==> src/rtl/rtn_xbar_arb.sv <==
`default_nettype none
// ============================================================================
// Module   : rtn_xbar_arb
// Purpose  : Per-channel round-robin arbiter and handshake sequencer for the
//            response-return crossbar (4 memory banks -> 3 upstream channels).
//            Each channel picks one requesting bank, holds that grant until
//            the channel accepts, then pops the bank. A head that targets the
//            illegal channel id 3 is drained immediately and flagged.
// Ports    : clk          - clock, all state on rising edge
//            rst          - synchronous reset, active-high
//            bank_vld     - bank b has a head response
//            bank_ch_id   - [2b+1:2b] destination channel of bank b head
//            bank_rdy     - pop pulse to bank b (head consumed this cycle)
//            ch_vld       - channel c response valid
//            ch_rdy       - channel c accepts
//            ch_bank_1hot - [4c+3:4c] one-hot granted bank for channel c
//            ch_bank_id   - [2c+1:2c] binary granted bank for channel c
//            err_bad_ch   - sticky illegal-channel-id flag
// Revision : 1.0 - initial release
// ============================================================================
module rtn_xbar_arb #(
  parameter int NB = 4,
  parameter int NC = 3
) (
  input  logic               clk,
  input  logic               rst,
  input  logic [NB-1:0]      bank_vld,
  input  logic [2*NB-1:0]    bank_ch_id,
  output logic [NB-1:0]      bank_rdy,
  output logic [NC-1:0]      ch_vld,
  input  logic [NC-1:0]      ch_rdy,
  output logic [NB*NC-1:0]   ch_bank_1hot,
  output logic [2*NC-1:0]    ch_bank_id,
  output logic               err_bad_ch
);

  localparam logic [0:0] S_IDLE = 1'b0;
  localparam logic [0:0] S_BUSY = 1'b1;

  // First set bit of req scanning start, start+1, ... (mod 4). The loop runs
  // from the farthest position inward so the nearest request overwrites.
  function automatic logic [3:0] rr_pick(input logic [3:0] req, input logic [1:0] start);
    logic [3:0] win;
    logic [1:0] idx;
    win = 4'b0000;
    for (int k = 3; k >= 0; k--) begin
      idx = start + 2'(k);
      if (req[idx]) win = 4'b0001 << idx;
    end
    return win;
  endfunction

  function automatic logic [1:0] enc4(input logic [3:0] oh);
    return {oh[3] | oh[2], oh[3] | oh[1]};
  endfunction

  logic [NB-1:0] drain;
  logic [NB-1:0] pop [NC];
  logic [NB-1:0] rdy_any;

  // Heads addressed to channel id 3 have no consumer; drop them on sight.
  always_comb begin
    drain = '0;
    for (int b = 0; b < NB; b++) begin
      drain[b] = bank_vld[b] & (bank_ch_id[2*b +: 2] == 2'd3);
    end
  end

  for (genvar c = 0; c < NC; c++) begin : g_ch
    logic [0:0] state;
    logic [3:0] grant;
    logic [1:0] rr;
    logic [3:0] req;
    logic [3:0] win_idle;
    logic [3:0] win_next;
    logic       hs;

    always_comb begin
      req = '0;
      for (int b = 0; b < NB; b++) begin
        req[b] = bank_vld[b] & (bank_ch_id[2*b +: 2] == 2'(c));
      end
    end

    // On a handshake the popped bank is masked: its next head only becomes
    // visible after the pop, so it cannot be re-granted in the same edge.
    assign win_idle = rr_pick(req, rr);
    assign win_next = rr_pick(req & ~grant, enc4(grant) + 2'd1);
    assign hs       = (state == S_BUSY) & ch_rdy[c];

    always_ff @(posedge clk) begin
      if (rst) begin
        state <= S_IDLE;
        grant <= 4'b0000;
        rr    <= 2'd0;
      end else begin
        case (state)
          S_IDLE: begin
            if (req != 4'b0000) begin
              grant <= win_idle;
              state <= S_BUSY;
            end else begin
              grant <= 4'b0000;
            end
          end
          S_BUSY: begin
            if (ch_rdy[c]) begin
              rr    <= enc4(grant) + 2'd1;
              grant <= win_next;
              state <= (win_next != 4'b0000) ? S_BUSY : S_IDLE;
            end
          end
          default: begin
            state <= S_IDLE;
            grant <= 4'b0000;
          end
        endcase
      end
    end

    assign ch_vld[c]              = (state == S_BUSY);
    assign ch_bank_1hot[4*c +: 4] = grant;
    assign ch_bank_id[2*c +: 2]   = enc4(grant);
    assign pop[c]                 = grant & {4{hs}};
  end

  // Suppressed during rst so an abandoned grant or a drain never pops a bank.
  always_comb begin
    rdy_any = drain;
    for (int c = 0; c < NC; c++) begin
      rdy_any = rdy_any | pop[c];
    end
    bank_rdy = rst ? '0 : rdy_any;
  end

  always_ff @(posedge clk) begin
    if (rst) begin
      err_bad_ch <= 1'b0;
    end else if (drain != '0) begin
      err_bad_ch <= 1'b1;
    end
  end

endmodule
`default_nettype wire
==> config.mk <==
export PLATFORM = asap7
export DESIGN_NAME = rtn_xbar_arb
export DESIGN_NICKNAME = d
export VERILOG_FILES = /design/src/rtl/rtn_xbar_arb.sv
export SDC_FILE = /design/constraint.sdc
export NUM_CORES = 1
export LEC_CHECK = 0
export BUFFER_PORTS_ARGS = -buffer_cell BUFx2_ASAP7_75t_R
export CAP_MARGIN = 40
export CORE_MARGIN = 1
export CORE_UTILIZATION = 50
export CORNER = TC
export CTS_BUF_LIST = BUFx16f_ASAP7_75t_R
export DETAILED_ROUTE_END_ITERATION = 10
export GPL_TIMING_DRIVEN = 1
export PLACE_DENSITY = 0.73
export SLEW_MARGIN = 5
export SYNTH_ARGS = -nofsm -noshare
export SYNTH_HDL_FRONTEND = slang
export SYNTH_SLANG_ARGS = --single-unit
==> constraint.sdc <==
# times in ps, capacitances in fF
create_clock -name clk -period 450 [get_ports clk]
set_input_delay 67.5 -clock clk [delete_from_list [all_inputs] [get_ports clk]]
set_output_delay 67.5 -clock clk [all_outputs]
set_load 2 [all_outputs]
# Word level (Yosys, flattened, before mapping)
# Index checks and enable logic that the tools add are counted.
# Widths: inputs -> output; s select.
[word_totals]
register_bits = 22
word_cells = 242
[op_classes]
n_addsub = 21
magnitude_cmp = 24
n_eq_ne = 15
shifts = 24
n_mux = 94
n_bitwise = 40
n_reduce_logical = 14
[ops]
columns = ["operator", "n"]
rows = [
  ["$mux 4", 31],
  ["$shl 1x2->4 const A", 24],
  ["$lt 2x3->1 const B", 24],
  ["$bmux 1 s2", 24],
  ["$mux 1", 33],
  ["$reduce_bool 4->1", 7],
  ["$add 2x2->2 const B", 12],
  ["$and 4x4->4", 6],
  ["$pmux 4 s2", 3],
  ["$and 1x1->1", 19],
  ["$add 2x1->2 const B", 9],
  ["$eq 2x2->1 const B", 8],
  ["$not 4->4", 3],
  ["$or 4x4->4", 3],
  ["$eq 2x1->1 const B", 4],
  ["$logic_not 2->1", 4],
  ["$ne 2x2->1 const B", 3],
  ["$or 1x1->1", 6],
  ["$pmux 1 s2", 3],
  ["$reduce_and 2->1", 3],
  ["$not 1->1", 3],
]

# Logic depth before layout (Yosys ltp)
# Gate-level depths: netlist (run 1).
[depth]
depth_word = 13
mapped_depth = 10

# Worst setup path before layout (run 1)
# Ideal clock, no wire load.
[synth_path]
kind = "input port to flip-flop"
from = "in bank_ch_id[3]"
to = "reg g_ch[0].state"
setup_time_ps = 6.8
t_arrival_ps = 331.8
required_time_ps = 443.2
slack_ps = 111.4
path_stages = 9
path_buffers = 2
cell_sequence = "BUFx2 INVx1 AND3x1 BUFx2 AOI211x1 AO33x2 AO21x1 OR5x1 OA211x2"
[synth_via]
elab_chain_len = 13
word_cells_on_any_way = 21
cone_classes = "mux: 16; bitwise: 2; reduce/logical: 3"
[synth_rtl]
columns = ["element", "line", "rtl"]
rows = [
  ["from (decl)", "28", "input logic [2*NB-1:0] bank_ch_id,"],
  ["$logic_not 2->1 *", "81", "req[b] = bank_vld[b] & (bank_ch_id[2*b +: 2] == 2'(c));"],
  ["$and 1x1->1 *", "81", ""],
  ["$and 4x4->4", "88", "assign win_next = rr_pick(req & ~grant, enc4(grant) + 2'd1);"],
  ["$bmux 1 s2", "48", "if (req[idx]) win = 4'b0001 << idx;"],
  ["$mux 1 (implied by the code)", "48", ""],
  ["$mux 4 (4 in a row)", "48", ""],
  ["$reduce_bool 4->1", "110", "state <= (win_next != 4'b0000) ? S_BUSY : S_IDLE;"],
  ["$mux 1", "110", ""],
  ["$mux 1", "107", "if (ch_rdy[c]) begin"],
  ["$pmux 1 s2 *", "97", "case (state)"],
  ["to (signal assigned)", "110", ""],
  ["to (decl)", "70", "logic [0:0] state;"],
]
# Mark *: on every way between the ends. The rest lies on a longest branch, timed or not. The select of a mux whose other input is x is not followed.
# A chain may end at the register's enable or synchronous reset.

# Worst setup path after layout (run 1)
[layout_path]
from = "reg g_ch[0].grant[3]"
to = "reg g_ch[0].state"
[layout_via]
elab_chain_len = 13
word_cells_on_any_way = 28
cone_classes = "add/sub: 4; shift: 4; mux: 15; bitwise: 4; reduce/logical: 1"
[layout_rtl]
columns = ["element", "line", "rtl"]
rows = [
  ["from (decl)", "71", "logic [3:0] grant;"],
  ["from (signal assigned)", "100", "grant <= win_idle;"],
  ["from (signal assigned)", "109", "grant <= win_next;"],
  ["$or 1x1->1", "54", "return {oh[3] | oh[2], oh[3] | oh[1]};"],
  ["$add 2x1->2", "88", ""],
  ["$add 2x2->2", "47", "idx = start + 2'(k);"],
  ["$bmux 1 s2", "48", ""],
  ["$mux 1 (implied by the code)", "48", ""],
  ["$mux 4 (3 in a row)", "48", ""],
  ["$mux 4 *", "48", ""],
  ["$reduce_bool 4->1 *", "110", ""],
  ["$mux 1 *", "110", ""],
  ["$mux 1 *", "107", ""],
  ["$pmux 1 s2 *", "97", ""],
]
# Marks and branches as above.

==> out/results.ini, run 1 <==
[run_status]
status=finished clean

[worst_setup_path]
path_cells=AND2x4 -> AND5x1 -> AO21x1 -> AO21x2 -> AO33x2 -> AO21x1 -> OR5x1 -> OA211x2
crit_fanout=11
worst_path_most_repeated_cell=AO21x1
cp_data_arrival_time_ps=406
crit_path_start_kind=register
max_stage_delay_ps=88
path_class=register to register
critPathSlowestCell=DFFHQNx1
crit_path_end_kind=register
cp.required_ps=483

[detailed_routing]
wl_per_cell_um=2.15
vias_per_cell=7.98
drcViolationCount=0
route.vias.total=3529
dr.first_iter.drc_count=118
ant_nets=0
routed_wl_um=950
first_pass_iters=4

[synth]
synth-seq-area-share_pct=17.0
syn_avg_cell_area_sq_um=0.107
synth.distinct_cells=40
syn_area_sq_um=37.7
netlist_instances=353
ys_ff_latch=22
synth.net_count=370
yosys_warnings=1

[finish]
layout-drive-gt1-share_pct=33.7
fin_cells=442
final_net_count=398
final_util_pct=58.1
area_growth_syn_to_layout_pct=11.4
n_antenna_cell=0
multi_input_area_sq_um=27.6
layout.area.seq_sq_um=6.42
fill_cells=449

[die]
coreArea_sq_um=72.3
die_h_um=10.7
start_util_pct=52.2
pin_count=43
die-width_um=10.7
die_area_sq_um=114
rows=31

[timing]
relSlewSlack_pct=57.5
rsz0062_at_grt=no
fmax_ghz=2.68
min_period_over_period_pct=82.9
worst_pin_slew_ps=136
fin_setup_tns_ps=0
setup_viol=0
maxSlewViolCount=0
period_needed_ps=373
timing.hold.ws_ps=59.5
finalHoldViolations=0
finClkSkew_ps=1.92

[power]
p_int_uw=154
seq_power_share_pct=31.7
p_switching_uw=83.7
powerDensity_nw_per_um2=5660
p_leak_uw=0.0383
peakVddDrop_v=0.00173
pwr-share-clk_pct=30.0
comb_power_share_pct=38.3
switching_share_pct=35.2

[place]
gp_congestion=0.578
placed_cells=438
port_buffers=42
dp.final_hpwl_um=748

[cts]
root_buffer=BUFx16f
numCtsBuffers=3
cts_tree=built
clockBufferDepth=2
path_clk_slew_ps=13
cts_resized=0
cts_setup_buffers=0
clock_latency_ps=37
ctsHtreeMaxLevel=1
hold_buffers=0
clock_sinks=22

[global_routing]
grt_max_degree=22
grt_pass1_wl_um=1500
grt_use_total_pct=10.1
grt_pass1_vias=3109
grt_overflow_total=0

[min_path]
hold_path_class=primary input to register

[job]
max_cap_viol_count=0

==> path summary, 6_finish.rpt <==
path	from	endpoint	slack [ps]	cells after the start
worst max-delay path	g_ch[0].grant[3]	g_ch[0].state	77	8
worst min-delay path	rst	err_bad_ch	59	2
worst max register to register	g_ch[0].grant[3]	g_ch[0].state	77	8
worst min register to register	g_ch[0].rr[0]	g_ch[0].grant[3]	80	2
==> cells in the mapped netlist <==
cell type,count,area (sq um)
OAI21x1,8,0.933
AOI21x1,7,0.816
OR3x1,16,1.40
OA33x2,4,0.583
AO21x2,1,0.102
NAND2x2,1,0.146
BUFx3,2,0.175
OA21x2,14,1.43
AND3x1,30,2.62
XOR2x2,3,0.481
AO221x1,3,0.437
DFFHQNx1,22,6.42
INVx1,41,1.79
OR4x1,7,0.714
BUFx6f,3,0.437
AOI211x1,3,0.525
AND4x1,9,0.919
AO22x1,5,0.656
NOR2x1,14,1.22
INVx2,1,0.0583
OAI22x1,5,0.729
AND2x2,21,1.84
OR2x2,7,0.612
AND2x4,2,0.292
NAND2x1,23,2.01
INVx3,1,0.0729
OR5x1,5,0.583
AO33x2,1,0.146
AO21x1,36,3.15
BUFx2,16,1.17
OA22x2,1,0.146
AO32x1,10,1.17
OA211x2,19,2.22
AO31x2,1,0.233
AND3x2,1,0.102
NOR3x1,1,0.160
AND5x1,6,0.700
OA222x2,1,0.175
AOI22x1,1,0.146
OA31x2,1,0.219
==> cells in the final DEF, fill, tap and decap left out, drive strengths merged <==
master	synthesis	routed
AO32	10	10
OA31	1	1
OR2	7	7
OR3	16	16
NAND2	24	24
NOR2	14	14
AND3	31	31
OA222	1	1
OAI21	8	8
OR5	5	5
OA21	14	14
OA22	1	1
AO31	1	1
OAI22	5	5
OA33	4	4
AO22	5	5
BUF	21	47
AND2	23	23
AND4	9	9
AO21	37	37
OA211	19	19
NOR3	1	1
XOR2	3	3
INV	43	44
AND5	6	6
AO221	3	3
AOI211	3	3
DFFHQN	22	22
AOI21	7	7
AOI22	1	1
OR4	7	7
AO33	1	1
==> layout make-up <==
cell class / count / area share, %
Sequential cell: 22 / 15.3
Inverter: 43 / 4.58
Clock inverter: 1 / 0.173
Clock buffer: 3 / 2.29
Multi-Input combinational cell: 267 / 65.7
Timing Repair Buffer: 44 / 7.70
Tap cell: 62 / 4.30
==> per-stage QoR <==
stage | cell area, sq um | setup WS [ps] | power, uW
floorplan | 37.7 | 111 | 151
global placement | 41.0 | 82.2 | 167
detailed placement | 41.0 | 77.2 | 167
CTS | 42.0 | 79.0 | 238
global route | 42.0 | 69.3 | 245
finish | 42.0 | 77.0 | 238
==> kinds of logic (layout without fill, tap and decap cells) <==
| logic type | after synthesis | count (layout) | share of synthesized area, % |
|---|---|---|---|
| DFF | 22 | 22 | 17.0 |
| and+or+nand+nor | 143 | 143 | 35.3 |
| xor gates and xnor gates | 3 | 3 | 1.28 |
| AOI/OAI and AO/OA | 121 | 121 | 36.6 |
| buffers and inverters | 64 | 91 | 9.81 |
==> metal layers <==
metal / vias to the layer above / routed length [um] / GRT usage [%]
M1: 1362 / - / -
M2: 1841 / 344 / 24.3
M3: 295 / 454 / 19.9
M4: 31 / 126 / 2.38
M5: 0 / 25 / 2.44
M6: 0 / 0 / 0
M7: - / 0 / 0
==> registers in the layout, indices dropped and copies added (netlist names) <==
register    cells
g_ch.rr         6
err_bad_ch      1
g_ch.grant     12
g_ch.state      3
==> power groups by stage <==
| stage | Sequential (uW) | Combinational, uW | Clock, uW |
|---|---|---|---|
| after floorplan | 69.8 | 81.2 | 0 |
| after global placement | 76.6 | 90.0 | 0 |
| after detailed placement | 76.7 | 90.5 | 0 |
| after CTS | 75.3 | 90.7 | 71.6 |
| after global routing | 75.7 | 94.8 | 74.5 |
| final | 75.4 | 91.1 | 71.5 |
==> critical path: cells and delay by family, from the launching register on <==
kind / cells / cell delay, ps
AO/OA/AOI/OAI: 5 / 161
flip-flops: 1 / 88
AND/OR/NAND/NOR: 3 / 117
Power figures use the tool's default switching activity.
==> run 2: changes to the inputs <==
--- a/config.mk
+++ b/config.mk
@@ -5,6 +5,7 @@
 export SDC_FILE = /design/constraint.sdc
 export NUM_CORES = 1
 export LEC_CHECK = 0
+export ABC_AREA = 1
 export BUFFER_PORTS_ARGS = -buffer_cell BUFx2_ASAP7_75t_R
 export CAP_MARGIN = 40
 export CORE_MARGIN = 1
@@ -13,7 +14,7 @@
 export CTS_BUF_LIST = BUFx16f_ASAP7_75t_R
 export DETAILED_ROUTE_END_ITERATION = 10
 export GPL_TIMING_DRIVEN = 1
-export PLACE_DENSITY = 0.73
+export PLACE_DENSITY = 0.74
 export SLEW_MARGIN = 5
 export SYNTH_ARGS = -nofsm -noshare
 export SYNTH_HDL_FRONTEND = slang
==> constraint.sdc (replaced) <==
# times in ps, capacitances in fF
create_clock -name clk -period 311 [get_ports clk]
set_input_delay 46.65 -clock clk [delete_from_list [all_inputs] [get_ports clk]]
set_output_delay 46.65 -clock clk [all_outputs]
set_load 2 [all_outputs]
==> out/results.ini, run 2 <==
[detailed_routing]
first_pass_iters=3
routed-wl-m3_um=594
route.vias.total=4400
wirelength_m2_um=412
route.m4.wl_um=116
vias_per_cell=6.97
drcViolationCount=0
ant_nets=0
routed_wl_um=1150
wl_per_cell_um=1.83
dr.first_iter.drc_count=62

[timing]
setup_viol=0
fin_setup_tns_ps=0
min_period_over_period_pct=97.2
maxSlewViolCount=0
rsz0062_at_grt=yes
worst_slack_ps=8.73
finClkSkew_ps=1.86
period_needed_ps=302
finalHoldViolations=0
worst_pin_slew_ps=114
fmax_ghz=3.31
relSlewSlack_pct=64.3

[place]
dpl-instance-area_sq_um=57.4
placed_cells=620
port_buffers=42
dp.final_hpwl_um=985
preCtsSetupSlack_ps=-6.75
gp_congestion=0.569

[die]
pin_count=43
coreArea_sq_um=100
start_util_pct=50.7
die_h_um=12.1
die-width_um=12.1
die_area_sq_um=146
rows=37

[synth]
synth_adder_area_share_pct=0
synth.net_count=505
yosysTopAreaCell=DFFHQNx1
synth_comb_area_leader=simple AND/OR/NAND/NOR gates
syn_area_sq_um=50.9
synth_common_cells=70 x NAND2x1, 62 x INVx1, 54 x AOI21x1, 54 x NOR2x1, 45 x OAI21x1
synth-seq-area-share_pct=12.6
synth_top_cell_area_share_pct=12.6
yosys_most_used_dff=DFFHQNx1
netlist_instances=488
synth-compound-area-share_pct=34.0
yosys_warnings=1
ys_top_cells_by_area=DFFHQNx1 13%, AOI21x1 12%, NAND2x1 12%
synth.distinct_cells=33
synthXorXnorAreaFrac_pct=0
ys_ff_latch=22
synth-simple-area-share_pct=43.3
syn_avg_cell_area_sq_um=0.104
async_flop_share_pct=0
yosysMostFrequentCell=NAND2x1

[global_routing]
grt_pass1_wl_um=1850
grt_max_degree=15
grt_overflow_total=0
use_m4_pct=1.89
m2_usage_pct=21.0
grt_pass1_vias=4094
grt_use_total_pct=9.41
m3_usage_pct=20.5
grt.busiest_layer=M2

[finish]
top_register=g_ch.grant
fin_cells=631
final_net_count=576
multi_input_area_sq_um=39.3
reg_top3=g_ch.grant: 12 flops, g_ch.rr: 6 flops, g_ch.state: 3 flops
fill_cells=535
area_growth_syn_to_layout_pct=16.2
n_antenna_cell=0
largest_register_ffs=12
layout-drive-gt1-share_pct=28.7
stdcell_area_sq_um=59.1
most-common-layout-cells=70 x NAND2x1, 62 x INVx1, 54 x NOR2x1, 54 x AOI21x1, 46 x BUFx3
layout.area.seq_sq_um=6.43
layout_commonest_cell=NAND2x1

[worst_setup_path]
crit_path_end_kind=register
cp.required_ps=336
critPathSlowestCell=DFFHQNx2
crit_fanout=8
path_cells=NAND2x2 -> NOR2x2 -> NOR2x2 -> INVx4 -> NAND3x2 -> NAND2x2 -> NAND2x1 -> OAI21x1 -> NAND2x1 -> NOR2x1 -> AOI21x1
path_class=register to register
rrSetupSlack_ps=9
max_stage_delay_ps=74
crit_path_start_kind=register
cp_data_arrival_time_ps=327

[cts]
cts_tree=built
hold_buffers=0
root_buffer=BUFx16f
path_clk_slew_ps=11
clockBufferDepth=2
ctsHtreeMaxLevel=1
numCtsBuffers=3
clock_sinks=22
clock_latency_ps=37

[power]
p_leak_uw=0.0572
total_power_uw=464
powerDensity_nw_per_um2=7840
peakVddDrop_v=0.00418

[job]
max_cap_viol_count=0

[min_path]
hold_path_class=primary input to register

[run_status]
status=finished clean

==> run 2: power by group <==
group	switching [uW]	internal, uW	leakage (uW)
combinational	163	97.1	0.0507
clock	31.1	66.9	0.00153
sequential	10.1	95.9	0.00496
==> run 2: final timing paths <==
kind	start	endpoint	cells after the start
worst max-delay path	g_ch[0].grant[3]	g_ch[0].state	11
worst min-delay path	rst	g_ch[0].grant[1]	3
worst max register to register	g_ch[0].grant[3]	g_ch[0].state	11
worst min register to register	err_bad_ch	err_bad_ch	2
==> run 2: routing by layer <==
layer / vias to the layer above / part of all wire (%)
M3: 262 / 52
M7: - / 0
M4: 30 / 10
M6: 0 / 0
M1: 1757 / -
M5: 0 / 2.5
M2: 2351 / 36
==> run 2: repair_timing <==
action	CTS	global route
pin swaps	1	3
endpoints found under the setup margin	1	8
setup buffers	1	7
resized for setup	0	1
cloned	0	0
==> run 2: final cells by class <==
class	count	area share, %
inverter	69	5.35
sequential	22	10.9
timing repair buffer	88	12.0
multi-input combinational	375	66.5
clock buffer	3	1.63
tap	74	3.65
==> run 2: worst max-delay path, delay by kind of cell, from the launching register on <==
family / cells / cell delay, ps
DFF: 1 / 74
buffers and inverters: 1 / 17
and+or+nand+nor: 8 / 167
AOI/OAI and AO/OA: 2 / 27
==> run 2: metrics by stage <==
stage,utilization [%],hold WS (ps)
CTS,58.3,56.3
floorplan,-,41.4
global route,58.9,59.2
global placement,57.3,71.3
finish,58.9,55.7
detailed placement,57.3,71.3
==> run 2: kinds of logic after synthesis <==
kind of cell | Yosys count
DFF | 22
and+or+nand+nor | 223
AOI/OAI and AO/OA | 152
buffers and inverters | 91
==> run 3: changes to the inputs <==
--- a/config.mk
+++ b/config.mk
@@ -14,7 +14,7 @@
 export CTS_BUF_LIST = BUFx16f_ASAP7_75t_R
 export DETAILED_ROUTE_END_ITERATION = 10
 export GPL_TIMING_DRIVEN = 1
-export PLACE_DENSITY = 0.74
+export PLACE_DENSITY = 0.71
 export SLEW_MARGIN = 5
 export SYNTH_ARGS = -nofsm -noshare
 export SYNTH_HDL_FRONTEND = slang
==> constraint.sdc (replaced) <==
# times in ps, capacitances in fF
create_clock -name clk -period 391 [get_ports clk]
set_input_delay 58.65 -clock clk [delete_from_list [all_inputs] [get_ports clk]]
set_output_delay 58.65 -clock clk [all_outputs]
set_load 2 [all_outputs]
==> out/results.ini, run 3 (synthesized netlist as in run 2, its figures left out) <==
[min_path]
hold_path_class=primary input to register
hold_path_depth=2
hp-start=rst
min_to=g_ch[1].grant[2]

[power]
peakVddDrop_v=0.00340
p_int_uw=194
seq_power_share_pct=24.8
powerDensity_nw_per_um2=6420
switching_share_pct=45.2
p_switching_uw=160
total_power_uw=354
p_leak_uw=0.0496
pwr-share-clk_pct=22.7
comb_power_share_pct=52.5

[place]
gp_congestion=0.578
dp.final_hpwl_um=944
preCtsSetupSlack_ps=44.9
dpl-instance-area_sq_um=54.1
placed_cells=582
port_buffers=42

[worst_setup_path]
reg2reg_to=g_ch[2].state
cp_data_arrival_time_ps=355
critPathSlowestCell=DFFHQNx1
crit_path_start_kind=register
path_cells=NAND2x2 -> OAI22x1 -> INVx1 -> OAI21x1 -> AND2x2 -> NAND2x1 -> AOI21x1 -> NAND2x1 -> NOR2x1 -> AOI21x1
max_stage_delay_ps=81
rrSetupSlack_ps=62
crit_path_end_kind=register
crit_fanout=8
critPathLaunch=g_ch[2].grant[3]
cp.required_ps=417
crit_buf_inv=1
reg2regPathDepth=10
crit_family=simple AND/OR/NAND/NOR gates
path_class=register to register
r2r_start=g_ch[2].grant[3]

[job]
max_cap_viol_count=0

[timing]
rsz0062_at_grt=no
fmax_ghz=3.04
fin_setup_tns_ps=0
period_needed_ps=329
worst_pin_slew_ps=112
worst_slack_ps=62.2
maxSlewViolCount=0
finalHoldViolations=0
setup_viol=0
min_period_over_period_pct=84.1
finClkSkew_ps=1.14
relSlewSlack_pct=64.9

[detailed_routing]
dr.first_iter.drc_count=58
routed_wl_um=1120
first_pass_iters=4
wl_per_cell_um=1.91
drcViolationCount=0
route.vias.total=4209
vias_per_cell=7.18
ant_nets=0

[finish]
area_growth_syn_to_layout_pct=8.40
n_antenna_cell=0
stdcell_area_sq_um=55.1
fin_cells=586
layout-drive-gt1-share_pct=22.3
reg_top3=g_ch.grant: 12 flops, g_ch.rr: 6 flops, g_ch.state: 3 flops
fill_cells=576
layout.area.seq_sq_um=6.42
multi_input_area_sq_um=39.3
most-common-layout-cells=70 x NAND2x1, 62 x INVx1, 54 x NOR2x1, 54 x AOI21x1, 45 x OAI21x1
final_net_count=530
layout_commonest_cell=NAND2x1
largest_register_ffs=12
top_register=g_ch.grant

[global_routing]
grt_use_total_pct=9.28
grt_pass1_vias=3858
use_m4_pct=1.46
grt_pass1_wl_um=1800
m2_usage_pct=21.7
grt_overflow_total=0
m3_usage_pct=19.5
grt.busiest_layer=M2
grt_max_degree=15

[die]
coreArea_sq_um=100
rows=37
pin_count=43
start_util_pct=50.7
die_h_um=12.1
die_area_sq_um=146
die-width_um=12.1

[cts]
cts_resized=0
numCtsBuffers=3
clock_latency_ps=37
path_clk_slew_ps=11
cts_tree=built
clockBufferDepth=2
hold_buffers=0
clock_sinks=22
root_buffer=BUFx16f
cts_setup_buffers=0
ctsHtreeMaxLevel=1

[run_status]
status=finished clean

## run 3: changes by cell type in the layout (fill, tap and decap cells not counted)
cell / change
BUFx3: -46
DFFHQNx1: +1
DFFHQNx2: -1
INVx2: +1
## run 3: layout make-up
cell class | instances | area share [%]
Sequential cell | 22 | 11.6
Clock buffer | 3 | 1.75
Inverter | 69 | 5.74
Timing Repair Buffer | 42 | 5.55
Clock inverter | 1 | 0.106
Multi-Input combinational cell | 375 | 71.3
Tap cell | 74 | 3.91
## run 3: worst max path at each step
stage	end	slack, ps	cells after the start
after floorplan	g_ch[0].state	93	11
after global placement	g_ch[0].state	51	12
after detailed placement	g_ch[0].state	45	12
after CTS	g_ch[2].state	64	10
after global routing	g_ch[2].state	49	10
final	g_ch[2].state	62	10
## run 3: worst register-to-register path, stage by stage, from the launching register on
cell	delay (ps)
DFFHQNx1	81
NAND2x2	47
OAI22x1	35
INVx1	23
OAI21x1	23
AND2x2	31
NAND2x1	20
AOI21x1	17
NAND2x1	15
NOR2x1	12
AOI21x1	13
## run 3: power groups by stage
stage	Clock (uW)	Combinational (uW)	Sequential, uW
after floorplan	0	171	81.0
after global placement	0	184	89.2
after detailed placement	0	185	89.3
after CTS	80.7	186	87.7
after global routing	82.7	195	88.2
final	80.5	186	87.7
## run 3: metrics by stage
| step | utilization, % | hold slack (ps) |
|---|---|---|
| finish | 55.0 | 58.9 |
| global route | 55.0 | 62.4 |
| CTS | 55.0 | 59.1 |
| detailed placement | 53.9 | 70.6 |
| global placement | 53.9 | 71.2 |
| floorplan | - | 53.4 |
## run 3: metal layers
layer	wire, um	up-vias
M7	0	-
M4	111	25
M5	27	0
M3	558	256
M2	421	2262
M6	0	0
M1	-	1666
